[src/rtl/trap_exit_sequencer.sv]
// Ends a hypervisor trap: after exit_arm, waits for RETN/RETI (or optional RET) plus its stack pops, then pulses trap_exit.
// trap_exit rises on the clock after the final pop read completes; bus is only observed, never stalled.
module trap_exit_sequencer #(
  parameter int POP_READS        = 2,
  parameter bit ACCEPT_PLAIN_RET = 1'b0,
  parameter int TIMEOUT          = 15
) (
  input  logic       clk,
  input  logic       reset_n,
  input  logic [7:0] data,
  input  logic       m1_n,
  input  logic       mreq_n,
  input  logic       rd_n,
  input  logic       refresh_n,
  input  logic       trap_state,
  input  logic       exit_arm,
  output logic       trap_exit,
  output logic       exit_busy,
  output logic       exit_error
);

  localparam int PW = (POP_READS > 0) ? $clog2(POP_READS + 1) : 1;
  localparam int TW = (TIMEOUT > 0) ? $clog2(TIMEOUT + 1) : 1;
  localparam logic [PW-1:0] POP_LAST = PW'(POP_READS);
  localparam logic [TW-1:0] TMO_MAX  = TW'(TIMEOUT);

  typedef enum logic [2:0] {IDLE, ARMED, PREFIX, POP, EXIT} state_t;

  state_t        state, state_nxt;
  logic [PW-1:0] pop_cnt, pop_cnt_nxt;
  logic [TW-1:0] tmo, tmo_nxt;
  logic          err_nxt;
  logic          rd_q, mem_q, m1_q;
  logic [7:0]    data_q;
  logic          rd_done, fetch, mem_rd, is_ret, is_plain_ret;

  // mem_q/m1_q remember what kind of cycle the current read strobe belongs to
  always_ff @(posedge clk or negedge reset_n) begin
    if (!reset_n) begin
      rd_q   <= 1'b1;
      mem_q  <= 1'b0;
      m1_q   <= 1'b0;
      data_q <= 8'h00;
    end else begin
      rd_q <= rd_n;
      if (!rd_n) begin
        mem_q <= !mreq_n && refresh_n;
        m1_q  <= !m1_n;
      end
      if (!mreq_n && !rd_n && refresh_n) data_q <= data;
    end
  end

  assign rd_done      = !rd_q && rd_n && mem_q;
  assign fetch        = rd_done && m1_q;
  assign mem_rd       = rd_done && !m1_q;
  assign is_ret       = (data_q[7:6] == 2'b01) && (data_q[2:0] == 3'b101);
  assign is_plain_ret = ACCEPT_PLAIN_RET && (data_q == 8'hC9);

  always_comb begin
    state_nxt   = state;
    pop_cnt_nxt = pop_cnt;
    tmo_nxt     = '0;
    err_nxt     = exit_error && !exit_arm;
    if (state != EXIT && !trap_state) begin
      state_nxt   = IDLE;
      pop_cnt_nxt = '0;
    end else if (exit_arm && trap_state) begin
      state_nxt   = ARMED;
      pop_cnt_nxt = '0;
    end else begin
      case (state)
        IDLE: ;
        ARMED: begin
          if (fetch && data_q == 8'hED) begin
            state_nxt = PREFIX;
          end else if (fetch && is_plain_ret) begin
            pop_cnt_nxt = '0;
            if (POP_READS == 0) state_nxt = EXIT;
            else                state_nxt = POP;
          end
        end
        PREFIX: begin
          if (tmo == TMO_MAX) begin
            err_nxt   = 1'b1;
            state_nxt = ARMED;
          end else if (fetch) begin
            if (is_ret) begin
              pop_cnt_nxt = '0;
              if (POP_READS == 0) state_nxt = EXIT;
              else                state_nxt = POP;
            end else if (data_q != 8'hED) begin
              state_nxt = ARMED;
            end
          end else if (!mem_rd) begin
            tmo_nxt = tmo + TW'(1);
          end
        end
        POP: begin
          if (tmo == TMO_MAX) begin
            err_nxt     = 1'b1;
            state_nxt   = ARMED;
            pop_cnt_nxt = '0;
          end else if (fetch) begin
            // an opcode fetch means the return did not happen as expected
            state_nxt   = ARMED;
            pop_cnt_nxt = '0;
          end else if (mem_rd) begin
            if (pop_cnt + PW'(1) == POP_LAST) begin
              state_nxt   = EXIT;
              pop_cnt_nxt = '0;
            end else begin
              pop_cnt_nxt = pop_cnt + PW'(1);
            end
          end else begin
            tmo_nxt = tmo + TW'(1);
          end
        end
        EXIT:    state_nxt = IDLE;
        default: state_nxt = IDLE;
      endcase
    end
  end

  always_ff @(posedge clk or negedge reset_n) begin
    if (!reset_n) begin
      state      <= IDLE;
      pop_cnt    <= '0;
      tmo        <= '0;
      exit_error <= 1'b0;
      trap_exit  <= 1'b0;
    end else begin
      state      <= state_nxt;
      pop_cnt    <= pop_cnt_nxt;
      tmo        <= tmo_nxt;
      exit_error <= err_nxt;
      trap_exit  <= (state_nxt == EXIT);
    end
  end

  assign exit_busy = (state != IDLE);

endmodule

[config.mk]
export PLATFORM = asap7
export DESIGN_NAME = trap_exit_sequencer
export DESIGN_NICKNAME = d
export VERILOG_FILES = /design/src/rtl/trap_exit_sequencer.sv
export SDC_FILE = /design/constraint.sdc
export NUM_CORES = 1
export LEC_CHECK = 0
export BUFFER_PORTS_ARGS = -buffer_cell BUFx2_ASAP7_75t_R
export CORE_ASPECT_RATIO = 1.4
export CORE_MARGIN = 1
export CORE_UTILIZATION = 58
export CORNER = TC
export CTS_BUF_LIST = BUFx2_ASAP7_75t_R BUFx4_ASAP7_75t_R BUFx8_ASAP7_75t_R
export DETAILED_ROUTE_END_ITERATION = 8
export GPL_ROUTABILITY_DRIVEN = 0
export PLACE_DENSITY = 0.92
export SLEW_MARGIN = 40
export SYNTH_ARGS = -nofsm -noshare
export SYNTH_HDL_FRONTEND = slang
export SYNTH_SLANG_ARGS = --single-unit
[constraint.sdc]
# times in ps, capacitances in fF
create_clock -name clk -period 330 [get_ports clk]
set_input_delay 33 -clock clk [delete_from_list [all_inputs] [get_ports clk]]
set_output_delay 33 -clock clk [all_outputs]
set_load 0.5 [all_outputs]
# Word-level counts from Yosys, hierarchy flattened
# Cells that the tools add are included.
word_totals:
  reg_bits: 22
  latch_bits: 0
  ramBits: 0
  rom_bits: 0
  inputBits: 16
  out_inout_bits: 3
  elab_cells: 82
  mem_count: 0
op_classes:
  add_sub_neg: 2
  n_mul: 0
  div_mod_pow: 0
  n_lt_le_gt_ge: 0
  n_eq_ne: 15
  n_shift: 0
  n_mux: 32
  bitwise_logic: 0
  reduce_logical: 24
op_table:
  columns: ["cell", "n"]
  rows:
  - ["$mux 3", 11]
  - ["$mux 4", 6]
  - ["$mux 2", 9]
  - ["$logic_and 1x1->1", 12]
  - ["$ne 4x4->1 const B", 3]
  - ["$pmux 3 s4", 1]
  - ["$eq 8x8->1 const B", 1]
  - ["$ne 8x8->1 const B", 1]
  - ["$logic_not 1->1", 7]
  - ["$eq 3x2->1 const B", 2]
  - ["$eq 3x3->1 const B", 2]
  - ["$ne 6x6->1 const B", 1]
  - ["$reduce_and 5->1", 1]
  - ["$add 4x1->4 const B", 1]
  - ["$eq 4x4->1 const B", 1]
  - ["$mux 1", 4]
  - ["$pmux 2 s2", 1]
  - ["$reduce_bool 4->1", 1]
  - ["$eq 3x1->1 const B", 1]
  - ["$logic_not 3->1", 1]
  - ["$ne 3x3->1 const B", 1]
  - ["$reduce_bool 3->1", 1]
  - ["$add 2x1->2 const B", 1]
  - ["$eq 2x1->1 const B", 1]
  - ["other kinds (2)", 2]

# Longest topological paths before layout
# Gate-level depths: netlist of run 1.
logic_depth:
  ltp_word: 11
  mapped_depth: 6
  mapped_depth_nobuf: 5

# Worst setup path before layout of run 1
# No wires, ideal clock.
synth_timing:
  kind: "register to register"
  start: "register tmo[0]"
  end: "register pop_cnt[0]"
  setup_time_ps: 24.9
  t_arrival_ps: 226.9
  path_slack_ps: 78.2
  stages_incl_launch_ff: 6
  n_path_buf: 0
  path_cell_list: "DFFASRHQNx1 OR3x2 OR2x6 AND5x2 OR4x1 OAI21x1"
synth_between:
  elab_chain_cells: 5
  elab_cells_between_ends: 8
  cone_classes: "eq/ne (3); mux (4); reduce/logical (1)"
synth_lines:
  columns: ["element", "line_no", "rtl"]
  rows:
  - ["start: declaration", "31", "logic [TW-1:0] tmo, tmo_nxt;"]
  - ["start signal: assignment", "135", "tmo <= tmo_nxt;"]
  - ["$eq 4x4->1 (*)", "84, 100", null]
  - ["$mux 2", "100", "if (tmo == TMO_MAX) begin"]
  - ["$pmux 2 s2", "72", "case (state)"]
  - ["$mux 2", "68", "end else if (exit_arm && trap_state) begin"]
  - ["$mux 2", "65", "if (state != EXIT && !trap_state) begin"]
  - ["end signal: assignment", "134", "pop_cnt <= pop_cnt_nxt;"]
  - ["end: declaration", "30", "logic [PW-1:0] pop_cnt, pop_cnt_nxt;"]
# Every way passes the cells marked *; elsewhere a longest branch is shown, timed or not.
# A chain may end at the register's enable or synchronous reset.

# Final worst setup path of run 1
# Same ends and word-level chain as after synthesis.

==> out/qor.csv, run 1 <==
stage;metric;value;unit
yosys;synth_cell_type_count;26;
clocking;clkTransAtPathRegs;33;ps
floorplanning;num_io_pins;19;
sta;maxClockFrequency;3810;MHz
grt;number_of_global_route_vias_before_repair;1119;
clocking;htreeDepth;1;
clocking;cts_buffer_depth;2;
clocking;clk-insertion-delay-late;47;ps
yosys;yosysWarnings;1;
yosys;synth-async-reset-ratio;100;%
status;status;finished clean;
yosys;adder_cell_area_share_of_the_yosys_netlist;0;%
floorplanning;design.core.area;26.0;um2
final_layout;antenna-diode-count;0;
placed_design;hpwl;220;um
floorplanning;die-width;6.44;um
sta;fin_skew;4.88;ps
final_layout;fraction_of_layout_cells_with_a_size_suffix_above_1;26.5;%
route;drt_pass1_iterations;4;
worst_setup_path;reg2reg_setup_slack;67;ps
final_layout;layout.nets;179;
worst_setup_path;timing.critical_path.to;pop_cnt[0];
final_layout;flow.area_growth_from_synthesis;26.3;%
yosys;synth_area_leaders;DFFASRHQNx1_ASAP7_75t_R 50%, AO21x1_ASAP7_75t_R 6.6%, INVx1_ASAP7_75t_R 6.0%;
sta;timing.final.crit_period;263;ps
power_and_ir_drop;pwr_density_cell;6210;mW/mm2
worst_setup_path;timing.critical_path.to_type;flop;
sta;period_share;79.6;%
clocking;clock_sink_count;21;
route;routed_via_density;5.47;
worst_setup_path;crit_arrival;292;ps
route;route.vias.total;1126;
route;drt-wirelength-per-cell;1.37;um
sta;setup_total_negative_slack;0;ps
placed_design;numPortBuffers;18;
clocking;clock_tree_root;BUFx2_ASAP7_75t_R;
clocking;cts_setup_buffers;0;
sta;hold_viol;0;
clocking;cts-hold-fix-buffers;3;
sta;timing_worst_slew_pin_value;141;ps
yosys;synth-compound-area-share;15.2;%
worst_setup_path;worstSetupStartpointType;flop;
yosys;ys_seq_area_share;49.8;%
power_and_ir_drop;leakage;12.4;nW
worst_setup_path;r2r.worst_path.cells;5;
worst_setup_path;crit-reg2reg-capture;pop_cnt[0];
worst_setup_path;crit_path_max_incr_delay;78;ps
sta;timing.final.max_slew_violations;0;
worst_setup_path;crit_start;tmo[0];
final_layout;post_route_cell_area;20.2;um2
min_path;min-delay-path-class;in2reg;
placed_design;detailed_place.area;19.3;um2
worst_setup_path;worst_path_max_delay_cell;DFFASRHQNx1_ASAP7_75t_R;
floorplanning;core.rowCount;22;
yosys;yosys.area_share.simple;26.4;%
sta;grt_setup_unrepaired;no;
flow_run;drv_cap;0;
yosys;yosys.area_share.xor_xnor;1.00;%
sta;finalSetupViolCount;0;
grt;globalRouteTotalUtil;7.08;%
power_and_ir_drop;irDropWorstVdd;3.41;mV
route;antenna_violating_nets_post_route;0;
yosys;syn_inst;114;
route;drcViolationCount;0;
yosys;synth_ff_type;DFFASRHQNx1_ASAP7_75t_R;
yosys;post_synthesis_average_cell_area;0.140;um2
worst_setup_path;worst_path_cell_chain;OR3x2 -> OR2x6 -> AND5x2 -> OR4x1 -> OAI21x1;
yosys;netlist_area;16.0;um2
clocking;ctsResizeCount;0;
grt;overflow_after_grt;0;
floorplanning;die_area;52.8;um2
yosys;largest_family_of_logic_cells_by_synthesized_area;simple AND/OR/NAND/NOR gates;
worst_setup_path;cp_data_required_time;360;ps
clocking;cts_buffers;3;
yosys;post-synth-top-area-fraction;49.8;%
yosys;synth_area_leader_cell;DFFASRHQNx1_ASAP7_75t_R;
route;postRouteWirelength;283;um
route;first_iter_violations;17;
worst_setup_path;crit_fanout;6;
grt;grt_first_pass_wirelength;481;um
clocking;cts_tree;built;
worst_setup_path;worstReg2RegStart;tmo[0];
floorplanning;initial_core_util;61.5;%
sta;maxSlewHeadroom;56.0;%
grt;grt_max_degree;22;
worst_setup_path;setup.worst_path.class;reg2reg;
yosys;ys_seq_elements;21;
final_layout;final.fill_count;131;
floorplanning;dieHeight;8.21;um
-- through the flow --
stage / util (%) / power [mW] / setup slack (ps) / hold slack (ps) / std cells
detailed placement: 74.3 / 0.0912 / 68.8 / 43.7 / 194
global route: 77.7 / 0.130 / 62.6 / 0.542 / 206
CTS: 76.3 / 0.125 / 68.0 / 0.124 / 201
finish: 77.7 / 0.125 / 67.3 / 3.20 / 206
floorplan: - / 0.0842 / 78.2 / 6.33 / 134
global placement: 74.3 / 0.0904 / 75.1 / 43.2 / 194
-- cell families after synthesis --
group           after synthesis
compound gates               24
simple gates                 42
xor+xnor                      1
buf+inv                      25
other cells                   1
flops                        21
-- layout make-up --
type	count	area [um2]	area share [%]
tie	21	0.919	4.55
tap	44	1.28	6.36
clock buffer	4	0.292	1.45
multi-input combinational	67	6.81	33.7
timing repair buffer	26	1.90	9.39
sequential	21	7.96	39.5
inverter	23	1.02	5.06
-- metal layers --
layer	track usage [%]	routed length [um]
M6	0	0
M4	1.82	22
M3	15.9	159
M7	0	0
M5	2.79	6
M2	13.8	95
-- cell usage in the layout, fill, tap and decap left out --
master / n
TIEHIx1_ASAP7_75t_R: 21
NAND2x1_ASAP7_75t_R: 3
INVx1_ASAP7_75t_R: 22
XOR2x2_ASAP7_75t_R: 1
DFFASRHQNx1_ASAP7_75t_R: 21
OAI21x1_ASAP7_75t_R: 3
INVx2_ASAP7_75t_R: 1
OR3x2_ASAP7_75t_R: 1
AND5x1_ASAP7_75t_R: 1
AO21x1_ASAP7_75t_R: 12
AOI21x1_ASAP7_75t_R: 3
BUFx2_ASAP7_75t_R: 30
OR4x1_ASAP7_75t_R: 2
NOR3x1_ASAP7_75t_R: 1
OR5x1_ASAP7_75t_R: 1
OR3x1_ASAP7_75t_R: 4
OR2x6_ASAP7_75t_R: 1
OA211x2_ASAP7_75t_R: 1
AND2x2_ASAP7_75t_R: 3
AO32x1_ASAP7_75t_R: 1
AO33x2_ASAP7_75t_R: 1
AND4x1_ASAP7_75t_R: 5
AND3x1_ASAP7_75t_R: 10
NOR2x1_ASAP7_75t_R: 9
OA21x2_ASAP7_75t_R: 3
AND5x2_ASAP7_75t_R: 1
-- where the power goes --
part           leakage (nW)  switching (mW)  internal, mW
logic                  8.79          0.0131        0.0130
clock network         0.273          0.0216        0.0124
registers              3.36         0.00533        0.0599
-- cell usage after synthesis, types with 2 or more instances --
cell type and instances:
AND2x2_ASAP7_75t_R 3, AND3x1_ASAP7_75t_R 10, AND4x1_ASAP7_75t_R 5, AO21x1_ASAP7_75t_R 12, AOI21x1_ASAP7_75t_R 3, BUFx2_ASAP7_75t_R 2, DFFASRHQNx1_ASAP7_75t_R 21, INVx1_ASAP7_75t_R 22
NAND2x1_ASAP7_75t_R 3, NOR2x1_ASAP7_75t_R 9, OA21x2_ASAP7_75t_R 3, OAI21x1_ASAP7_75t_R 3, OR3x1_ASAP7_75t_R 4, OR4x1_ASAP7_75t_R 2
-- sequential cells by signal, indices dropped and copies added, names as in the netlist --
name,cells
data_q,8
exit_error,1
m1_q,1
mem_q,1
pop_cnt,2
rd_q,1
state,3
tmo,4
-- worst max-delay path: cells and delay by family (launching register included) --
kind            cells  cell delay, ps
simple gates        4             158
flops               1              78
compound gates      1              10
-- worst min path at each step --
stage                 start   endpoint  slack [ps]  cells past startpoint
global route           rd_n       rd_q         0.5                      2
detailed placement     rd_n       rd_q          44                      1
finish              data[5]  data_q[5]           3                      2
global placement       rd_n       rd_q          43                      1
floorplan           reset_n       rd_q           6                      0
CTS                    m1_n       m1_q         0.1                      3
(Power assumes the default switching activity.)
==> run 2, diff against run 1 <==
--- a/config.mk
+++ b/config.mk
@@ -5,15 +5,16 @@
 export SDC_FILE = /design/constraint.sdc
 export NUM_CORES = 1
 export LEC_CHECK = 0
+export ABC_AREA = 1
 export BUFFER_PORTS_ARGS = -buffer_cell BUFx2_ASAP7_75t_R
 export CORE_ASPECT_RATIO = 1.4
 export CORE_MARGIN = 1
-export CORE_UTILIZATION = 58
+export CORE_UTILIZATION = 59
 export CORNER = TC
 export CTS_BUF_LIST = BUFx2_ASAP7_75t_R BUFx4_ASAP7_75t_R BUFx8_ASAP7_75t_R
 export DETAILED_ROUTE_END_ITERATION = 8
 export GPL_ROUTABILITY_DRIVEN = 0
-export PLACE_DENSITY = 0.92
+export PLACE_DENSITY = 0.93
 export SLEW_MARGIN = 40
 export SYNTH_ARGS = -nofsm -noshare
 export SYNTH_HDL_FRONTEND = slang
==> constraint.sdc (replaced) <==
# times in ps, capacitances in fF
create_clock -name clk -period 250 [get_ports clk]
set_input_delay 25 -clock clk [delete_from_list [all_inputs] [get_ports clk]]
set_output_delay 25 -clock clk [all_outputs]
set_load 0.5 [all_outputs]
==> out/qor.csv, run 2 <==
stage;metric;value;unit;change
floorplanning;num_io_pins;19;;unchanged
final_layout;final.fill_count;126;;was 131
route;postRouteWirelength;291;um;was 283 um
grt;m3_global_route_usage;15.8;%;was 15.9%
final_layout;mostFrequentLayoutCells;39 x BUFx2_ASAP7_75t_R, 21 x DFFASRHQNx1_ASAP7_75t_R, 21 x TIEHIx1_ASAP7_75t_R, 20 x NOR2x1_ASAP7_75t_R, 17 x NAND2x1_ASAP7_75t_R;;was 30 x BUFx2_ASAP7_75t_R, 22 x INVx1_ASAP7_75t_R, 21 x DFFASRHQNx1_ASAP7_75t_R, 21 x TIEHIx1_ASAP7_75t_R, 12 x AO21x1_ASAP7_75t_R
clocking;clock_sink_count;21;;unchanged
yosys;synth_area_leader_cell;DFFASRHQNx1_ASAP7_75t_R;;unchanged
yosys;synth_area_leaders;DFFASRHQNx1_ASAP7_75t_R 44%, NOR2x1_ASAP7_75t_R 9.6%, NAND2x1_ASAP7_75t_R 8.2%;;was DFFASRHQNx1_ASAP7_75t_R 50%, AO21x1_ASAP7_75t_R 6.6%, INVx1_ASAP7_75t_R 6.0%
final_layout;flow.area_growth_from_synthesis;27.6;%;was 26.3%
yosys;synth-async-reset-ratio;100;%;unchanged
route;first_iter_violations;7;;was 17
min_path;min-delay-path-class;in2reg;;unchanged
route;m3RoutedLength;173;um;was 159 um
power_and_ir_drop;post-layout-total-power;180;uW;was 125 uW
min_path;holdPathStages;3;;was 2
yosys;ys_seq_elements;21;;unchanged
yosys;netlist_area;18.1;um2;was 16.0 um2
worst_setup_path;crit-reg2reg-capture;pop_cnt[1];;was pop_cnt[0]
sta;finalSetupViolCount;0;;unchanged
yosys;synth_ff_type;DFFASRHQNx1_ASAP7_75t_R;;unchanged
flow_run;drv_cap;0;;unchanged
worst_setup_path;worstReg2RegStart;state[2];;was tmo[0]
grt;overflow_after_grt;0;;unchanged
sta;timing.final.max_slew_violations;0;;unchanged
final_layout;post_layout_nonfiller_instances;236;;was 206
clocking;cts_buffer_depth;2;;unchanged
worst_setup_path;setup.worst_path.class;reg2reg;;unchanged
floorplanning;design.core.area;28.8;um2;was 26.0 um2
grt;top_usage_layer;M3;;unchanged
power_and_ir_drop;leakage;14.4;nW;was 12.4 nW
power_and_ir_drop;pwr_density_cell;7780;mW/mm2;was 6210 mW/mm2
floorplanning;core.rowCount;23;;was 22
final_layout;layout_commonest_cell;BUFx2_ASAP7_75t_R;;unchanged
placed_design;numPortBuffers;18;;unchanged
worst_setup_path;worstSetupStartpointType;flop;;unchanged
worst_setup_path;cp_data_required_time;282;ps;was 360 ps
clocking;clkTransAtPathRegs;35;ps;was 33 ps
clocking;cts_buffers;3;;unchanged
grt;globalRouteTotalUtil;6.72;%;was 7.08%
route;detailroute.wirelength.m4;31;um;was 22 um
floorplanning;die-width;6.69;um;was 6.44 um
route;antenna_violating_nets_post_route;0;;unchanged
sta;timing.final.crit_period;238;ps;was 263 ps
floorplanning;initial_core_util;62.9;%;was 61.5%
sta;grt_setup_unrepaired;no;;unchanged
route;drcViolationCount;0;;unchanged
min_path;hp-start;trap_state;;was data[5]
clocking;clock_tree_root;BUFx2_ASAP7_75t_R;;unchanged
floorplanning;dieHeight;8.56;um;was 8.21 um
yosys;ys_top_cells_by_count;21 x DFFASRHQNx1_ASAP7_75t_R, 20 x NOR2x1_ASAP7_75t_R, 17 x NAND2x1_ASAP7_75t_R;;was 22 x INVx1_ASAP7_75t_R, 21 x DFFASRHQNx1_ASAP7_75t_R, 12 x AO21x1_ASAP7_75t_R
placed_design;hpwl;227;um;was 220 um
yosys;yosysMostFrequentCell;DFFASRHQNx1_ASAP7_75t_R;;was INVx1_ASAP7_75t_R
sta;setup_total_negative_slack;0;ps;unchanged
sta;timing_worst_slew_pin_value;67.8;ps;was 141 ps
yosys;yosysWarnings;1;;unchanged
route;routed_via_density;5.23;;was 5.47
route;route.vias.total;1234;;was 1126
worst_setup_path;crit_arrival;269;ps;was 292 ps
yosys;syn_inst;131;;was 114
yosys;synth_cell_type_count;23;;was 26
clocking;cts_tree;built;;unchanged
route;detail_route.wirelength.m2;80;um;was 95 um
sta;maxSlewHeadroom;78.8;%;was 56.0%
clocking;clk-insertion-delay-late;47;ps;about the same
power_and_ir_drop;irDropWorstVdd;4.21;mV;was 3.41 mV
worst_setup_path;crit_fanout;5;;was 6
final_layout;antenna-diode-count;0;;unchanged
worst_setup_path;timing.critical_path.to_type;flop;;unchanged
status;status;finished clean;;unchanged
min_path;hold_end;state[0];;was data_q[5]
final_layout;fraction_of_layout_cells_with_a_size_suffix_above_1;28.9;%;was 26.5%
clocking;htreeDepth;1;;unchanged
grt;groute.layer.m2.usage;11.2;%;was 13.8%
final_layout;largest_reg_flops;8;;unchanged
grt;grt_first_pass_wirelength;502;um;was 481 um
floorplanning;die_area;57.2;um2;was 52.8 um2
yosys;post_synthesis_average_cell_area;0.138;um2;was 0.140 um2
grt;use_m4;2.89;%;was 1.82%
worst_setup_path;reg2reg_setup_slack;12;ps;was 67 ps
route;drt_pass1_iterations;2;;was 4
grt;number_of_global_route_vias_before_repair;1277;;was 1119
sta;period_share;95.1;%;was 79.6%
yosys;ys_seq_area_share;43.9;%;was 49.8%
yosys;post-synth-top-area-fraction;43.9;%;was 49.8%
sta;maxClockFrequency;4210;MHz;was 3810 MHz
final_layout;layout_top_registers;data_q x8, tmo x4, state x3;;unchanged
final_layout;biggest_register;data_q;;unchanged
route;drt-wirelength-per-cell;1.23;um;was 1.37 um
final_layout;layout.nets;207;;was 179
clocking;ctsResizeCount;0;;unchanged
placed_design;dp_cells;215;;was 194
grt;grt_max_degree;17;;was 22
sta;hold_viol;0;;unchanged
sta;fin_skew;4.31;ps;was 4.88 ps
worst_setup_path;r2r.worst_path.cells;5;;unchanged
## run 2: cell types whose count changed after synthesis, moves of 3 or more
cell / previous run / this run
AOI21x1_ASAP7_75t_R: 3 / 6
NOR2x1_ASAP7_75t_R: 9 / 20
AND4x1_ASAP7_75t_R: 5 / 0
OAI21x1_ASAP7_75t_R: 3 / 6
INVx2_ASAP7_75t_R: 1 / 4
OA21x2_ASAP7_75t_R: 3 / 0
NAND2x1_ASAP7_75t_R: 3 / 17
NAND2x2_ASAP7_75t_R: 0 / 3
AO21x1_ASAP7_75t_R: 12 / 9
NAND3x1_ASAP7_75t_R: 0 / 4
INVx1_ASAP7_75t_R: 22 / 16
## run 2: cell type report
type                       count  area [um2]  area share [%]
sequential                    21        7.96            34.4
timing repair buffer          37        2.73            11.8
multi-input combinational     85        8.81            38.1
clock buffer                   4       0.292            1.26
tap                           46        1.34            5.80
inverter                      22        1.09            4.73
tie                           21       0.919            3.97
## run 2: repair_timing
action | CTS | global route
endpoints found under the hold margin | 32 | 1
setup endpoints to repair | 0 | 0
hold buffers | 16 | 1
setup buffers | 0 | 0
## run 2: worst max path at each step
stage / cells past startpoint / start / to
detailed placement: 5 / state[2] / pop_cnt[1]
floorplan: 5 / state[2] / pop_cnt[1]
CTS: 5 / state[2] / pop_cnt[1]
global route: 5 / state[2] / pop_cnt[1]
global placement: 5 / state[2] / pop_cnt[1]
finish: 5 / state[2] / pop_cnt[1]
## run 2: logic make-up after synthesis
logic type	after synthesis	synth area share, %
AND/OR/NAND/NOR	63	35.7
buffers and inverters	24	7.32
AO/OA/AOI/OAI	22	12.9
flip-flops	21	43.9
other	1	0.241
## run 2: power breakdown
group | switching (mW) | total [mW] | internal [mW]
Combinational | 0.0247 | 0.0462 | 0.0214
Sequential | 0.00920 | 0.0887 | 0.0795
Clock | 0.0289 | 0.0452 | 0.0164
## run 2: routing by layer
metal	vias up	part of all wire, %
M7	-	0
M6	0	0
M5	0	1.7
M4	10	11
M3	70	59
M2	647	27
M1	507	-
## run 2: critical path, stage by stage, from the launching register on
cell,delay [ps]
DFFASRHQNx1_ASAP7_75t_R,91
NAND3x1_ASAP7_75t_R,42
AOI21x1_ASAP7_75t_R,24
NAND3x1_ASAP7_75t_R,34
NAND2x2_ASAP7_75t_R,17
AOI21x1_ASAP7_75t_R,13
## run 2: through the flow
step                setup WS [ps]  hold WS [ps]  util (%)  instance area (um2)
floorplan                    22.3         -1.67         -                 19.0
global placement             16.2          37.5      74.9                 21.6
detailed placement           10.3          38.6      74.9                 21.6
CTS                          12.6         0.717      80.0                 23.1
global route                 5.18          3.23      80.2                 23.1
finish                       12.3          4.35      80.2                 23.1
